This design was run with a modified .lib file in place of the original IHP SG13G2 PDK's. Gate delays, capacitances and power were changed (see the excerpt below), so these are not the results of the original IHP SG13G2. The PDK's .lef, .gds and wire RC files are unchanged.

`config.mk`:
```
export PLATFORM = ihp-sg13g2
export DESIGN_NAME = symbol_deframer
export DESIGN_NICKNAME = d
export VERILOG_FILES = /design/src/rtl/symbol_deframer.sv
export SDC_FILE = /design/constraint.sdc
export NUM_CORES = 1
export LEC_CHECK = 0
export BUFFER_PORTS_ARGS = -buffer_cell sg13g2_buf_2
export CAP_MARGIN = 30
export CORE_AREA = 18 18 181 184
export DETAILED_ROUTE_END_ITERATION = 8
export DIE_AREA = 0 0 199 202
export LIB_FILES = /design/modified/sg13g2_stdcell_typ_1p20V_25C.lib
export PLACE_DENSITY_LB_ADDON = 0.12
export SYNTH_ARGS = -nofsm -noshare
export SYNTH_HDL_FRONTEND = slang
export SYNTH_SLANG_ARGS = --single-unit
export TNS_END_PERCENT = 30
```
`constraint.sdc`:
```
create_clock -name clk -period 2.48 [get_ports clk]
set_input_delay 0.248 -clock clk [delete_from_list [all_inputs] [get_ports clk]]
set_output_delay 0.248 -clock clk [all_outputs]
set_load 0.01 [all_outputs]
```
`src/rtl/symbol_deframer.sv`:
```
// QPSK symbol deframer: packs 2-bit payload symbols MSB-first into bytes and queues them in a byte FIFO.
// Optional build macro DEFRAMER_DESCRAMBLE_EN XORs each payload byte with an x^7+x^6+1 LFSR sequence.
module symbol_deframer #(
   parameter int FRAME_SYMS   = 63,
   parameter int PAYLOAD_SYMS = 60,
   parameter int FIFO_DEPTH   = 16,
   parameter int IDLE_TIMEOUT = 1024
) (
   input  logic       clk,
   input  logic       rst,
   input  logic       in_valid,
   input  logic [1:0] in_data,
   output logic [7:0] out_data,
   output logic       out_valid,
   output logic       out_last,
   input  logic       out_ready,
   output logic       frame_err,
   output logic       overflow
);

   localparam int CNT_W = $clog2(FRAME_SYMS + 1);
   localparam int IDL_W = $clog2(IDLE_TIMEOUT + 1);
   localparam int AW    = $clog2(FIFO_DEPTH);
   localparam int PTR_W = AW + 1;

   typedef enum logic [1:0] {S_IDLE, S_PAYLOAD, S_PAD} state_t;

   state_t           state_q;
   logic [CNT_W-1:0] sym_cnt_q;
   logic [IDL_W-1:0] idle_cnt_q;
   logic [5:0]       shift_q;
   logic             push_q;
   logic [7:0]       push_data_q;
   logic             push_last_q;
   logic             frame_err_q;

   logic             byte_done;
   logic             payload_end;
   logic             frame_end;
   logic             timeout;
   logic [7:0]       byte_d;

   assign byte_done   = in_valid && (state_q == S_PAYLOAD) && (sym_cnt_q[1:0] == 2'd3);
   assign payload_end = (sym_cnt_q == CNT_W'(PAYLOAD_SYMS - 1));
   assign frame_end   = (sym_cnt_q == CNT_W'(FRAME_SYMS - 1));
   assign timeout     = (idle_cnt_q == IDL_W'(IDLE_TIMEOUT - 1));

`ifdef DEFRAMER_DESCRAMBLE_EN
   logic [6:0] lfsr_q;
   logic [6:0] lfsr_d;
   logic [7:0] mask_d;

   // Eight serial LFSR steps unrolled; the output bit is the feedback bit.
   always_comb begin
      lfsr_d = lfsr_q;
      mask_d = '0;
      for (int i = 0; i < 8; i++) begin
         mask_d = {mask_d[6:0], lfsr_d[6] ^ lfsr_d[5]};
         lfsr_d = {lfsr_d[5:0], lfsr_d[6] ^ lfsr_d[5]};
      end
   end

   always_ff @(posedge clk) begin
      if (rst)
         lfsr_q <= 7'h7F;
      else if (in_valid && state_q == S_IDLE)
         lfsr_q <= 7'h7F;
      else if (byte_done)
         lfsr_q <= lfsr_d;
   end

   assign byte_d = {shift_q, in_data} ^ mask_d;
`else
   assign byte_d = {shift_q, in_data};
`endif

   // NOTE: sequential state uses non-blocking assignments so every register samples pre-edge values.
   always_ff @(posedge clk) begin
      if (rst) begin
         state_q     <= S_IDLE;
         sym_cnt_q   <= '0;
         idle_cnt_q  <= '0;
         shift_q     <= '0;
         push_q      <= 1'b0;
         push_data_q <= '0;
         push_last_q <= 1'b0;
         frame_err_q <= 1'b0;
      end else begin
         push_q      <= 1'b0;
         frame_err_q <= 1'b0;
         case (state_q)
            S_IDLE: begin
               idle_cnt_q <= '0;
               if (in_valid) begin
                  shift_q   <= {4'b0, in_data};
                  sym_cnt_q <= CNT_W'(1);
                  state_q   <= S_PAYLOAD;
               end
            end
            S_PAYLOAD: begin
               if (in_valid) begin
                  idle_cnt_q <= '0;
                  shift_q    <= {shift_q[3:0], in_data};
                  if (byte_done) begin
                     push_q      <= 1'b1;
                     push_data_q <= byte_d;
                     push_last_q <= payload_end;
                  end
                  if (payload_end && FRAME_SYMS > PAYLOAD_SYMS) begin
                     state_q   <= S_PAD;
                     sym_cnt_q <= sym_cnt_q + 1'b1;
                  end else if (payload_end) begin
                     state_q   <= S_IDLE;
                     sym_cnt_q <= '0;
                  end else begin
                     sym_cnt_q <= sym_cnt_q + 1'b1;
                  end
               end else if (timeout) begin
                  state_q     <= S_IDLE;
                  sym_cnt_q   <= '0;
                  idle_cnt_q  <= '0;
                  shift_q     <= '0;
                  frame_err_q <= 1'b1;
               end else begin
                  idle_cnt_q <= idle_cnt_q + 1'b1;
               end
            end
            S_PAD: begin
               if (in_valid) begin
                  idle_cnt_q <= '0;
                  if (frame_end) begin
                     state_q   <= S_IDLE;
                     sym_cnt_q <= '0;
                  end else begin
                     sym_cnt_q <= sym_cnt_q + 1'b1;
                  end
               end else if (timeout) begin
                  state_q     <= S_IDLE;
                  sym_cnt_q   <= '0;
                  idle_cnt_q  <= '0;
                  shift_q     <= '0;
                  frame_err_q <= 1'b1;
               end else begin
                  idle_cnt_q <= idle_cnt_q + 1'b1;
               end
            end
            default: state_q <= S_IDLE;
         endcase
      end
   end

   // Byte FIFO: pointers carry one extra wrap bit so full and empty are distinguishable.
   logic [8:0]       mem_q [FIFO_DEPTH];
   logic [PTR_W-1:0] wr_ptr_q, rd_ptr_q, wr_ptr_d, rd_ptr_d, count;
   logic             overflow_q, overflow_d;
   logic             full, pop, push_ok;
   logic [8:0]       head;

   assign count     = wr_ptr_q - rd_ptr_q;
   assign full      = (count == PTR_W'(FIFO_DEPTH));
   assign out_valid = (count != '0);
   assign pop       = out_valid && out_ready;
   assign push_ok   = push_q && (!full || pop);
   assign head      = mem_q[rd_ptr_q[AW-1:0]];

   // NOTE: every always_comb output gets a default first so no latch is inferred.
   always_comb begin
      wr_ptr_d   = wr_ptr_q;
      rd_ptr_d   = rd_ptr_q;
      overflow_d = overflow_q;
      if (push_ok)
         wr_ptr_d = wr_ptr_q + 1'b1;
      if (pop)
         rd_ptr_d = rd_ptr_q + 1'b1;
      if (push_q && !push_ok)
         overflow_d = 1'b1;
   end

   always_ff @(posedge clk) begin
      if (rst) begin
         wr_ptr_q   <= '0;
         rd_ptr_q   <= '0;
         overflow_q <= 1'b0;
      end else begin
         wr_ptr_q   <= wr_ptr_d;
         rd_ptr_q   <= rd_ptr_d;
         overflow_q <= overflow_d;
      end
   end

   // NOTE: storage is not reset; the pointers define which entries are meaningful.
   always_ff @(posedge clk) begin
      if (push_ok)
         mem_q[wr_ptr_q[AW-1:0]] <= {push_last_q, push_data_q};
   end

   // Outputs are gated so an empty FIFO presents zeros instead of stale storage.
   assign out_data  = out_valid ? head[7:0] : 8'h00;
   assign out_last  = out_valid ? head[8]   : 1'b0;
   assign frame_err = frame_err_q;
   assign overflow  = overflow_q;

endmodule

```
`ihp-sg13g2_excerpts/config.mk`:
```
# Excerpt of ihp-sg13g2/config.mk
# A value set with ?= is a default, which the design's own settings replace.
export DONT_USE_CELLS += \
sg13g2_lgcp_1 \
sg13g2_sighold \
sg13g2_slgcp_1 \
sg13g2_dfrbp_2
export MIN_ROUTING_LAYER    ?= Metal2
export MAX_ROUTING_LAYER    ?= Metal5
```
`ihp-sg13g2_excerpts/tech.lef`:
```
# Excerpt of ihp-sg13g2/lef/sg13g2_tech.lef
LAYER Metal1
  TYPE ROUTING ;
  DIRECTION HORIZONTAL ;
  PITCH 0.42 ;
  WIDTH 0.16 ;
END Metal1
LAYER Metal2
  TYPE ROUTING ;
  DIRECTION VERTICAL ;
  PITCH 0.48 ;
  WIDTH 0.20 ;
END Metal2
LAYER Metal3
  TYPE ROUTING ;
  DIRECTION HORIZONTAL ;
  PITCH 0.42 ;
  WIDTH 0.20 ;
END Metal3
LAYER Metal4
  TYPE ROUTING ;
  DIRECTION VERTICAL ;
  PITCH 0.48 ;
  WIDTH 0.20 ;
END Metal4
LAYER Metal5
  TYPE ROUTING ;
  DIRECTION HORIZONTAL ;
  PITCH 0.42 ;
  WIDTH 0.20 ;
END Metal5
# Excerpt of ihp-sg13g2/lef/sg13g2_stdcell.lef
SITE CoreSite
  CLASS CORE ;
  SIZE 0.48 BY 3.78 ;
END CoreSite
```
`ihp-sg13g2_excerpts/setRC.tcl`:
```
# Excerpt of ihp-sg13g2/setRC.tcl
# Resistance in kohm and capacitance in pF, per um of wire. Final timing uses extracted values instead.
set_layer_rc -layer Metal2 -resistance 2.53519E-03 -capacitance 1.69121E-04
set_layer_rc -layer Metal3 -resistance 1.54329E-03 -capacitance 1.82832E-04
set_layer_rc -layer Metal4 -resistance 6.31424E-04 -capacitance 1.66454E-04
set_layer_rc -layer Metal5 -resistance 6.84051E-04 -capacitance 8.57431E-05
set_wire_rc -signal -resistance 2.07259E-03 -capacitance 1.73072E-04
set_wire_rc -clock -resistance 2.48603E-03 -capacitance 1.44812E-04
```
`ihp-sg13g2_excerpts/modified/cells.lib`:
```
/* modified .lib: these are not the original PDK's values */
/* Excerpt of the modified library that the flow read. It holds, for a selection of cell families,
   the type with the most total area after synthesis. Some cells of the worst setup path after
   layout are included. Delay tables are given for some arcs of that path, cut to the rows and
   columns near its slews and loads. Of an arc's conditions, only those that set its delay on the
   path are kept. Further tables are examples, with their first few index points only. Other cells,
   attributes and tables are omitted. */
/* /design/modified/sg13g2_stdcell_typ_1p20V_25C.lib (modified) */
library (sg13g2_stdcell_typ_1p20V_25C) {
  delay_model : table_lookup;
  capacitive_load_unit (1,pf);
  leakage_power_unit : "1pW";
  time_unit : "1ns";
  voltage_unit : "1V";
  nom_voltage : 1.2;
  power_lut_template (POWER_7x7ds1) {
    variable_1 : input_transition_time;
    variable_2 : total_output_net_capacitance;
  }
  lu_table_template (TIMING_DELAY_7x7ds1) {
    variable_1 : input_net_transition;
    variable_2 : total_output_net_capacitance;
  }
  power_lut_template (passive_POWER_7x1ds1) {
    variable_1 : input_transition_time;
  }
  cell (sg13g2_a21oi_1) {
    area : 9.072;
    cell_leakage_power : 69.831;
    pin (Y) {
      direction : "output";
      function : "!((A1*A2)+B1)";
      timing () {
        related_pin : "A1";
        timing_sense : negative_unate;
        timing_type : combinational;
        cell_rise (TIMING_DELAY_7x7ds1) {
          index_1 ("0.0186, 0.0966");
          index_2 ("0.001, 0.0234");
          values ( \
            "0.0281461, 0.107222", \
            "0.0435887, 0.126697" \
          );
        }
      }
    }
    pin (A1) {
      direction : "input";
      capacitance : 0.00319476;
      rise_capacitance : 0.00316508;
      fall_capacitance : 0.00322444;
    }
    pin (A2) {
      direction : "input";
      capacitance : 0.00323246;
      rise_capacitance : 0.00328157;
      fall_capacitance : 0.00318335;
    }
    pin (B1) {
      direction : "input";
      capacitance : 0.00305099;
      rise_capacitance : 0.00312573;
      fall_capacitance : 0.00297626;
    }
  }
  cell (sg13g2_and2_1) {
    area : 9.072;
    cell_leakage_power : 99.0792;
    pin (X) {
      direction : "output";
      function : "(A*B)";
      timing () {
        related_pin : "A";
        timing_sense : positive_unate;
        timing_type : combinational;
        cell_rise (TIMING_DELAY_7x7ds1) {
          index_1 ("0.0186, 0.0966");
          index_2 ("0.001, 0.0234, 0.039");
          values ( \
            "0.0550269, 0.112118, 0.148392", \
            "0.0817444, 0.139643, 0.175854" \
          );
        }
      }
    }
    pin (A) {
      direction : "input";
      capacitance : 0.0021866;
      rise_capacitance : 0.00218816;
      fall_capacitance : 0.00218504;
    }
    pin (B) {
      direction : "input";
      capacitance : 0.00218106;
      rise_capacitance : 0.00222697;
      fall_capacitance : 0.00213516;
    }
  }
  cell (sg13g2_buf_1) {
    area : 7.2576;
    cell_leakage_power : 80.5314;
    pin (X) {
      direction : "output";
      function : "A";
      internal_power () {
        related_pin : "A";
        rise_power (POWER_7x7ds1) {
          index_1 ("0.0186, 0.0966");
          index_2 ("0.001, 0.0234, 0.039");
          values ( \
            "0.00434296, 0.00465456, 0.00464656", \
            "0.00413672, 0.00439212, 0.00445049" \
          );
        }
      }
    }
    pin (A) {
      direction : "input";
      capacitance : 0.00230866;
      rise_capacitance : 0.00233858;
      fall_capacitance : 0.00227873;
    }
  }
  cell (sg13g2_buf_2) {
    area : 9.072;
    pin (X) {
      direction : "output";
      function : "A";
      timing () {
        related_pin : "A";
        timing_sense : positive_unate;
        timing_type : combinational;
        cell_fall (TIMING_DELAY_7x7ds1) {
          index_1 ("0.0186, 0.0966");
          index_2 ("0.001, 0.0468");
          values ( \
            "0.039681, 0.0796692", \
            "0.0632637, 0.104097" \
          );
        }
      }
    }
    pin (A) {
      direction : "input";
      capacitance : 0.00267165;
      rise_capacitance : 0.00271626;
      fall_capacitance : 0.00262703;
    }
  }
  cell (sg13g2_dfrbpq_1) {
    area : 48.9888;
    cell_leakage_power : 260.363;
    pin (Q) {
      direction : "output";
      function : "IQ";
      timing () {
        related_pin : "CLK";
        timing_sense : non_unate;
        timing_type : rising_edge;
        cell_rise (TIMING_DELAY_7x7ds1) {
          index_1 ("0.0186, 0.0966");
          index_2 ("0.0234, 0.039");
          values ( \
            "0.126287, 0.150977", \
            "0.14803, 0.172786" \
          );
        }
      }
    }
    pin (CLK) {
      direction : "input";
      capacitance : 0.0026035;
      rise_capacitance : 0.00279119;
      fall_capacitance : 0.00238453;
      internal_power () {
        rise_power (passive_POWER_7x1ds1) {
          index_1 ("0.0186, 0.0966, 0.174");
          values ( \
            "0.00563387, 0.00543685, 0.00545032" \
          );
        }
      }
    }
    pin (D) {
      direction : "input";
      capacitance : 0.00133444;
      rise_capacitance : 0.00132496;
      fall_capacitance : 0.00134394;
    }
    pin (RESET_B) {
      direction : "input";
      capacitance : 0.00478146;
      rise_capacitance : 0.00479079;
      fall_capacitance : 0.00477368;
    }
    ff (IQ,IQN) {
      clear : "RESET_B'";
      clocked_on : "CLK";
      next_state : "D";
    }
  }
  cell (sg13g2_inv_1) {
    area : 5.4432;
    cell_leakage_power : 54.1828;
    pin (Y) {
      direction : "output";
      function : "!(A)";
      timing () {
        related_pin : "A";
        timing_sense : negative_unate;
        timing_type : combinational;
        cell_rise (TIMING_DELAY_7x7ds1) {
          index_1 ("0.0186, 0.0966");
          index_2 ("0.001, 0.0234");
          values ( \
            "0.0111049, 0.0458443", \
            "0.02151, 0.0687847" \
          );
        }
      }
    }
    pin (A) {
      direction : "input";
      capacitance : 0.00229396;
      rise_capacitance : 0.00233536;
      fall_capacitance : 0.00225257;
    }
  }
  cell (sg13g2_mux2_1) {
    area : 18.144;
    cell_leakage_power : 241.412;
    pin (X) {
      direction : "output";
      function : "(!S*A0)+(S*A1)";
      timing () {
        related_pin : "A0";
        timing_sense : positive_unate;
        timing_type : combinational;
        cell_rise (TIMING_DELAY_7x7ds1) {
          index_1 ("0.0186, 0.0966, 0.174");
          index_2 ("0.001, 0.0234");
          values ( \
            "0.0489904, 0.092782", \
            "0.0710123, 0.11501", \
            "0.0859981, 0.13055" \
          );
        }
      }
      internal_power () {
        related_pin : "S";
        rise_power (POWER_7x7ds1) {
          index_1 ("0.0186, 0.0966, 0.174");
          index_2 ("0.001, 0.0234");
          values ( \
            "0.00780602, 0.00813334", \
            "0.00772747, 0.00803819", \
            "0.00770064, 0.00795047" \
          );
        }
      }
    }
    pin (A0) {
      direction : "input";
      capacitance : 0.00289177;
      rise_capacitance : 0.00293593;
      fall_capacitance : 0.0028476;
    }
    pin (A1) {
      direction : "input";
      capacitance : 0.00299999;
      rise_capacitance : 0.00304398;
      fall_capacitance : 0.00295601;
    }
    pin (S) {
      direction : "input";
      capacitance : 0.00525232;
      rise_capacitance : 0.00530045;
      fall_capacitance : 0.00520419;
    }
  }
  cell (sg13g2_nand2_1) {
    area : 7.2576;
    cell_leakage_power : 47.1224;
    pin (Y) {
      direction : "output";
      function : "!(A*B)";
    }
    pin (A) {
      direction : "input";
      capacitance : 0.00259734;
      rise_capacitance : 0.00263488;
      fall_capacitance : 0.0025598;
    }
    pin (B) {
      direction : "input";
      capacitance : 0.00268031;
      rise_capacitance : 0.00278643;
      fall_capacitance : 0.00257418;
    }
  }
  cell (sg13g2_nand3_1) {
    area : 9.072;
    pin (Y) {
      direction : "output";
      function : "!(A*B*C)";
      timing () {
        related_pin : "C";
        timing_sense : negative_unate;
        timing_type : combinational;
        cell_fall (TIMING_DELAY_7x7ds1) {
          index_1 ("0.0966, 0.174, 0.3294");
          index_2 ("0.001, 0.0234, 0.039");
          values ( \
            "0.0605118, 0.163347, 0.231549", \
            "0.072919, 0.182634, 0.251735", \
            "0.0899718, 0.215663, 0.288745" \
          );
        }
      }
    }
    pin (A) {
      direction : "input";
      capacitance : 0.00259179;
      rise_capacitance : 0.00262417;
      fall_capacitance : 0.00255942;
    }
    pin (B) {
      direction : "input";
      capacitance : 0.00270854;
      rise_capacitance : 0.00280342;
      fall_capacitance : 0.00261366;
    }
    pin (C) {
      direction : "input";
      capacitance : 0.00268125;
      rise_capacitance : 0.00279023;
      fall_capacitance : 0.00257228;
    }
  }
  cell (sg13g2_nor2_1) {
    area : 7.2576;
    cell_leakage_power : 60.5342;
    pin (Y) {
      direction : "output";
      function : "!(A+B)";
    }
    pin (A) {
      direction : "input";
      capacitance : 0.00228051;
      rise_capacitance : 0.00225914;
      fall_capacitance : 0.00230189;
    }
    pin (B) {
      direction : "input";
      capacitance : 0.00218929;
      rise_capacitance : 0.00224458;
      fall_capacitance : 0.00213401;
    }
  }
  cell (sg13g2_nor3_1) {
    area : 9.072;
    pin (Y) {
      direction : "output";
      function : "!(A+B+C)";
      timing () {
        related_pin : "B";
        timing_sense : negative_unate;
        timing_type : combinational;
        cell_rise (TIMING_DELAY_7x7ds1) {
          index_1 ("0.0186, 0.0966, 0.174");
          index_2 ("0.001, 0.0234, 0.039");
          values ( \
            "0.0599162, 0.226939, 0.34182", \
            "0.0810456, 0.251071, 0.366262", \
            "0.0944353, 0.273112, 0.388371" \
          );
        }
      }
    }
    pin (A) {
      direction : "input";
      capacitance : 0.00225823;
      rise_capacitance : 0.0022276;
      fall_capacitance : 0.00228886;
    }
    pin (B) {
      direction : "input";
      capacitance : 0.00226669;
      rise_capacitance : 0.00225949;
      fall_capacitance : 0.00227391;
    }
    pin (C) {
      direction : "input";
      capacitance : 0.00217407;
      rise_capacitance : 0.00223214;
      fall_capacitance : 0.002116;
    }
  }
  cell (sg13g2_o21ai_1) {
    area : 9.072;
    cell_leakage_power : 111.443;
    pin (Y) {
      direction : "output";
      function : "!((A1+A2)*B1)";
      timing () {
        related_pin : "B1";
        timing_sense : negative_unate;
        timing_type : combinational;
        when : "(!A1 * A2)";
        cell_rise (TIMING_DELAY_7x7ds1) {
          index_1 ("0.0186, 0.0966, 0.174");
          index_2 ("0.001, 0.0234");
          values ( \
            "0.0256871, 0.101786", \
            "0.0489922, 0.144311", \
            "0.0612621, 0.179781" \
          );
        }
      }
    }
    pin (A1) {
      direction : "input";
      capacitance : 0.00337155;
      rise_capacitance : 0.00346418;
      fall_capacitance : 0.00327892;
    }
    pin (A2) {
      direction : "input";
      capacitance : 0.0033406;
      rise_capacitance : 0.00352754;
      fall_capacitance : 0.00315366;
    }
    pin (B1) {
      direction : "input";
      capacitance : 0.00320963;
      rise_capacitance : 0.00329962;
      fall_capacitance : 0.00311964;
    }
  }
  cell (sg13g2_or4_1) {
    area : 14.5152;
    cell_leakage_power : 70.7421;
    pin (X) {
      direction : "output";
      function : "(A+B+C+D)";
      timing () {
        related_pin : "A";
        timing_sense : positive_unate;
        timing_type : combinational;
        cell_rise (TIMING_DELAY_7x7ds1) {
          index_1 ("0.0186, 0.0966, 0.174");
          index_2 ("0.001, 0.0234, 0.039");
          values ( \
            "0.0533645, 0.108381, 0.143287", \
            "0.0873977, 0.142293, 0.177211", \
            "0.110915, 0.166786, 0.201577" \
          );
        }
      }
    }
    pin (A) {
      direction : "input";
      capacitance : 0.00222555;
      rise_capacitance : 0.00223688;
      fall_capacitance : 0.00221422;
    }
    pin (B) {
      direction : "input";
      capacitance : 0.00214755;
      rise_capacitance : 0.00217774;
      fall_capacitance : 0.00211737;
    }
    pin (C) {
      direction : "input";
      capacitance : 0.00211938;
      rise_capacitance : 0.00216322;
      fall_capacitance : 0.00207554;
    }
    pin (D) {
      direction : "input";
      capacitance : 0.00204877;
      rise_capacitance : 0.00213845;
      fall_capacitance : 0.00195909;
    }
  }
  cell (sg13g2_tiehi) {
    area : 7.2576;
    cell_leakage_power : 55.1628;
    pin (L_HI) {
      direction : "output";
      function : "1";
    }
  }
  cell (sg13g2_xor2_1) {
    area : 14.5152;
    cell_leakage_power : 112.738;
    pin (X) {
      direction : "output";
      function : "(A^B)";
      timing () {
        related_pin : "A";
        timing_sense : non_unate;
        timing_type : combinational;
        cell_rise (TIMING_DELAY_7x7ds1) {
          index_1 ("0.0186, 0.0966, 0.174");
          index_2 ("0.001, 0.0234");
          values ( \
            "0.0393466, 0.127747", \
            "0.0585175, 0.149924", \
            "0.0702495, 0.168592" \
          );
        }
      }
    }
    pin (A) {
      direction : "input";
      capacitance : 0.00591763;
      rise_capacitance : 0.00598806;
      fall_capacitance : 0.00584719;
    }
    pin (B) {
      direction : "input";
      capacitance : 0.00528968;
      rise_capacitance : 0.00537327;
      fall_capacitance : 0.00520608;
    }
  }
}
```
# results with the modified .lib
## Word level (Yosys, flattened, before mapping)

Memories as Yosys holds them, arrays and structs flattened. A register that Yosys moved wholly into a read port is not among the register bits.
Cells that the tools add are included.
W data, S select, Z words.

- Register bits: 47
- Bits in writable memories: 144
- Input bits: 6
- Logic and storage cells: 79
- Memories kept: 1

Memory list:

| memory | depth | width | read ports | clocked after memory_dff | wr ports | line | source |
|---|---|---|---|---|---|---|---|
| mem_q | 16 | 9 | 1 | 1 | 1 | 153 | `logic [8:0] mem_q [FIFO_DEPTH];` |

- Add/sub/neg operators: 5
- Eq/ne operators: 11
- Muxes and demuxes: 29
- Bitwise gates (word level): 3
- Reduce and logical (&&, ||, !) cells: 19

Operators with widths:

| kind | number |
|---|---|
| $mux W6 | 9 |
| $pmux W6 S3 | 2 |
| $mux W11 | 2 |
| $pmux W11 S2 | 1 |
| $eq A6 B6 Y1 const B | 2 |
| $mux W2 | 6 |
| $add A11 B1 Y11 const B | 1 |
| $eq A11 B10 Y1 const B | 1 |
| $add A5 B1 Y5 const B | 2 |
| $reduce_and A3 Y1 | 3 |
| $mux W4 | 2 |
| $mux W8 | 1 |
| $add A6 B1 Y6 const B | 1 |
| $ne A3 B3 Y1 const B | 2 |
| $pmux W2 S3 | 1 |
| $reduce_or A3 Y1 | 2 |
| $eq A5 B5 Y1 const B | 1 |
| $logic_and A1 B1 Y1 | 5 |
| $mux W1 | 5 |
| $reduce_bool A5 Y1 | 1 |
| $sub A5 B5 Y5 | 1 |
| $eq A2 B2 Y1 const B | 2 |
| $ne A2 B2 Y1 const B | 2 |
| $not A1 Y1 | 3 |
| other kinds (8) | 9 |

## Depth between registers and ports, before layout

- Depth in word-level cells: 7
- Depth in mapped cells: 11
- Mapped depth without buffers: 7

## Worst setup path before layout

OpenSTA, ideal clock, no wires.

- Path type: flip-flop to output port
- Start point: reg with a tool-made name
- End point: out out_data[0]
- Arrival time: 861 ps
- Slack: 1371 ps
- Stages on the path, launching flop included: 6
- Path buffers: 2
- Path through: dfrbpq_1 > buf_1 > buf_1 > mux4_1 > mux4_1 > nor2b_1

RTL lines:

| element | line | source |
|---|---|---|
| end, declared | 13 | `output logic [7:0] out_data,` |

## Worst setup path in the final report

- Start point: reg wr_ptr_q[3]
- End point: out out_data[2]

- Word-level cells in the longest chain between the ends: 3

Ends and longest elaborated chain:

| element | line | source |
|---|---|---|
| start, declared | 154 | `logic [PTR_W-1:0] wr_ptr_q, rd_ptr_q, wr_ptr_d, rd_ptr_d, count;` |
| start signal, assigned | 185 | `wr_ptr_q <= wr_ptr_d;` |
| $sub A5 B5 Y5 | 159 | `assign count = wr_ptr_q - rd_ptr_q;` |
| $reduce_bool A5 Y1 | 161 | `assign out_valid = (count != '0);` |
| $mux W8 | 198 | `assign out_data = out_valid ? head[7:0] : 8'h00;` |

Every way passes these cells.

## Use of the excerpt's cells after synthesis

Cells by type:

| cell | number | area of all instances (um2) |
|---|---|---|
| dfrbpq_1 | 195 | 9552.8 |
| mux2_1 | 149 | 2703.5 |
| buf_1 | 58 | 420.9 |
| a21oi_1 | 37 | 335.7 |
| nor2_1 | 42 | 304.8 |
| nand2_1 | 28 | 203.2 |
| nor3_1 | 15 | 136.1 |
| o21ai_1 | 14 | 127.0 |
| nand3_1 | 12 | 108.9 |
| xor2_1 | 7 | 101.6 |
| or4_1 | 6 | 87.1 |
| and2_1 | 9 | 81.6 |
| inv_1 | 8 | 43.5 |
| buf_2 | 4 | 36.3 |
| tiehi | 1 | 7.3 |
| types not in the excerpt (17) | 156 | 3015.2 |
| total | 741 | 17265.5 |

## Worst setup path after layout, arc by arc

Loads are pin plus wire capacitance. Wire resistance can move a delay away from a plain table lookup.

- Path type: flip-flop to output port
- Clock arrival at the launching flip-flop: 0.2279 ns

Arc by arc:

| cell | arc | edge in and out | input wire delay (ns) | slew at the input (ns) | load (pF) | cell delay (ns) |
|---|---|---|---|---|---|---|
| dfrbpq_1 | CLK to Q | rise to rise | 0.0000 | 0.0164 | 0.0328 | 0.1402 |
| nor2b_1 | B_N to Y | rise to rise | 0.0008 | 0.0790 | 0.0230 | 0.1906 |
| nor3_1 | C to Y | rise to fall | 0.0006 | 0.1705 | 0.0095 | 0.0792 |
| o21ai_1 | B1 to Y | fall to rise | 0.0002 | 0.0540 | 0.0077 | 0.0617 |
| nand3_1 | C to Y | rise to fall | 0.0001 | 0.1088 | 0.0091 | 0.1000 |
| nor3_1 | B to Y | fall to rise | 0.0001 | 0.0728 | 0.0364 | 0.3392 |
| buf_1 | A to X | rise to rise | 0.0014 | 0.3990 | 0.0292 | 0.1486 |
| nor2b_1 | A to Y | rise to fall | 0.0001 | 0.0826 | 0.0115 | 0.0614 |
| buf_2 | A to X | fall to fall | 0.0002 | 0.0449 | 0.0126 | 0.0578 |

- Arrival time: 1.4105 ns
- Data required time: 2.2320 ns
- Slack: 0.8215 ns

# results with the modified .lib
==> summary.md <==
| Metric | Value |
|---|---|
| Clock root cell | `buf_8` |
| Slowest CP cell | `nor3_1` |
| Std cell rows | `43` |
| First-pass GRT wire length | `44200 um` |
| Routed vias | `6109` |
| Fraction of layout cells with a size suffix above 1 | `0.0765` |
| Pre-CTS setup slack | `1.04 ns` |
| RSZ-0062 raised after global routing | `no` |
| # IOs | `18` |
| Area grow syn2layout | `16.7%` |
| Type of the tightest min-delay check | `in -> reg` |
| First drt pass iteration count | `5` |
| Synth cell types | `32` |
| CP required | `2.23 ns` |
| Placed cell count | `942` |
| HPWL after detailed placement | `20400 um` |
| Worst VDD drop | `1.94 mV` |
| Pleak | `0.443 uW` |
| Largest net degree at the start of global routing | `17` |
| Power Density | `251 nW/um^2` |
| Outcome | `finished, violations left` |
| Area leader, netlist | `dfrbpq_1` |
| Core area | `26400 sq um` |
| CTS sink count | `195` |
| WP buf/inv | `2` |
| Mapped Cells | `741` |
| Critical register-to-register path endpoint | `mem_q[7][1]` |
| Final setup viols | `0` |
| Setup crit start | `wr_ptr_q[3]` |
| Hold WS | `0.116 ns` |
| # port buffers | `17` |
| Total grt overflow | `0` |
| DIE AREA | `40200 sq um` |
| CP endpoint kind | `primary output` |
| Slew HR | `0.797` |
| Antenna viol nets, final | `0` |
| Final worst-path setup slack | `0.822 ns` |
| Initial Utilization | `0.653` |
| Synth warn | `1` |
| Postcts setup bufs | `0` |
| Top post-synthesis cells by area | `dfrbpq_1 (55%), mux2_1 (16%), mux4_1 (9.9%)` |
| Overall Global Routing Usage | `0.0933` |
| CTS max path bufs | `3` |
| CP max FO | `8` |
| Vias in the first global route | `6473` |
| Min cycle time layout | `1.66 ns` |
| FF+latch count, synth | `195` |
| Layout fillers | `1019` |
| Non-filler instance count after layout | `994` |
| CTS H-tree depth | `5` |
| Skew-Pair Late Insertion Delay | `0.23 ns` |
| Stages on worst setup path | `8` |
| Synth top area share | `0.553` |
| FF-to-FF setup slack | `0.99 ns` |
| Area of placed instances | `18600 sq um` |
| Cts hold-fix bufs | `0` |
| Critical Path Max Stage Delay | `0.34 ns` |
| Tapcells | `0` |
| Final WL | `27600 um` |
| RD Place Congestion | `0.456` |
| Fin Setup TNS | `0 ns` |
| Layout Skew | `0.00467 ns` |
| Final #Nets | `999` |
| Die Wd | `199 um` |
| Crit path DAT | `1.41 ns` |
| Max-slew violations | `0` |
| Worst Max-Slew Pin Slew | `0.509 ns` |
| Netlist Area Pre-Place | `17300 sq um` |
| Antenna violations before repair | `0` |
| Critical Path End | `out_data[2]` |
| Fmax | `603 MHz` |
| Post-synthesis sequential area ratio | `0.553` |
| Reg-to-reg critical path startpoint | `wr_ptr_q[3]` |
| Initial DRC Count | `423` |
| MaxCap Viol Count | `0` |
| Max-fanout violation count | `1` |
| Final hold vios | `0` |
| Remaining DRCs | `0` |
| Reg2reg path depth | `8` |
| CP cell instances | `nor2b_1 -> nor3_1 -> o21ai_1 -> nand3_1 -> nor3_1 -> buf_1 -> nor2b_1 -> buf_2` |
| Clk pin slew, worst setup/hold paths | `0.02 ns` |
| Vias/cell | `6.15` |
| CTS tree | `done` |
| Die H | `202 um` |
| Post_cts resized | `0` |
| Post-route cell area | `20100 sq um` |
| Failing checks | `max-fanout violations` |
| Crit path max-delay family | `simple AND/OR/NAND/NOR gates` |
| Avg Cell Area, Syn | `23.3 sq um` |
| TritonCTS Buffers | `49` |
| Wire per inst | `27.8 um` |
| CP Class | `reg -> out` |
| Antenna diode count | `0` |
| Final period util | `0.669` |
| Startpoint Class | `register` |
-- metal layers --
layer   GRT usage  up-vias  wire length, um
Metal5          0        -                0
Metal2      0.235     2796            15100
Metal1          -     3168                -
Metal4    0.00269        0              879
Metal3      0.145      145            11700
-- worst min path at each step --
stage / start / end / slack (ns) / depth (start not counted)
final: rst / wr_ptr_q[0] / 0.12 / 2
after global placement: idle_cnt_q[10] / idle_cnt_q[10] / 0.15 / 2
after global routing: rst / wr_ptr_q[0] / 0.09 / 2
after floorplan: idle_cnt_q[10] / idle_cnt_q[10] / 0.15 / 2
after detailed placement: idle_cnt_q[10] / idle_cnt_q[10] / 0.16 / 2
after CTS: rst / wr_ptr_q[0] / 0.10 / 2
-- placed cells by master, fill, tap and decap left out, types with 16 or more instances in the layout --
master    Yosys  final
a21oi_1      37     37
buf_1        58     69
buf_16        0     16
buf_2         4     21
buf_8         1     33
dfrbpq_1    195    195
mux2_1      149    149
mux4_1       45     45
nand2_1      28     28
nor2_1       42     42
nor2b_1      25     25
tiehi         1    195
-- power breakdown --
part	switching, uW	internal, uW
Sequential	21.7	2200
Combinational	255	186
Clock	927	1470
Total	1200	3850
-- cell families after synthesis --
| group | synth area share |
|---|---|
| AOI/OAI and AO/OA | 0.0355 |
| xor gates and xnor gates | 0.00841 |
| buffers and inverters | 0.0447 |
| DFF | 0.553 |
| muxes | 0.256 |
| other | 0.000420 |
| and+or+nand+nor | 0.102 |
-- synth_stat cells --
master and instances:
and2_1 9, buf_4 17, buf_8 1, nor3_1 15, buf_2 4, xnor2_1 3, inv_1 8, nor2b_1 25
mux4_1 45, nand4_1 15, o21ai_1 14, a21oi_1 37, and3_1 4, or3_1 4, a21o_1 3, or2_1 5
xor2_1 7, a22oi_1 9, tiehi 1, buf_1 58, or4_1 6, nand2b_2 1, nand2b_1 12, nand3b_1 1
nor4_2 5, nor2_1 42, mux2_1 149, dfrbpq_1 195, nor4_1 5, a221oi_1 1, nand3_1 12, nand2_1 28
-- sequential cells by signal, summed over array words and instances (netlist names), named ones only --
register / flops
wr_ptr_q: 5
state_q: 2
push_last_q: 1
mem_q: 144
push_q: 1
rd_ptr_q: 5
push_data_q: 8
sym_cnt_q: 6
overflow: 1
shift_q: 6
frame_err: 1
idle_cnt_q: 11
-- layout make-up --
type	count	area, sq um	area share
inverter	8	43.5	0.00216
timing repair buffer	87	664	0.0330
sequential	195	9550	0.474
tie	195	1420	0.0703
clock buffer	52	1530	0.0760
multi-input combinational	457	6930	0.344
-- per-stage QoR --
step | total power, uW | util
3_3_place_gp | 2650 | 0.704
5_1_grt | 5250 | 0.762
6_report | 5050 | 0.762
2_1_floorplan | 2580 | -
3_5_place_dp | 2660 | 0.704
4_1_cts | 5070 | 0.762
Power figures use the tool's default switching activity.
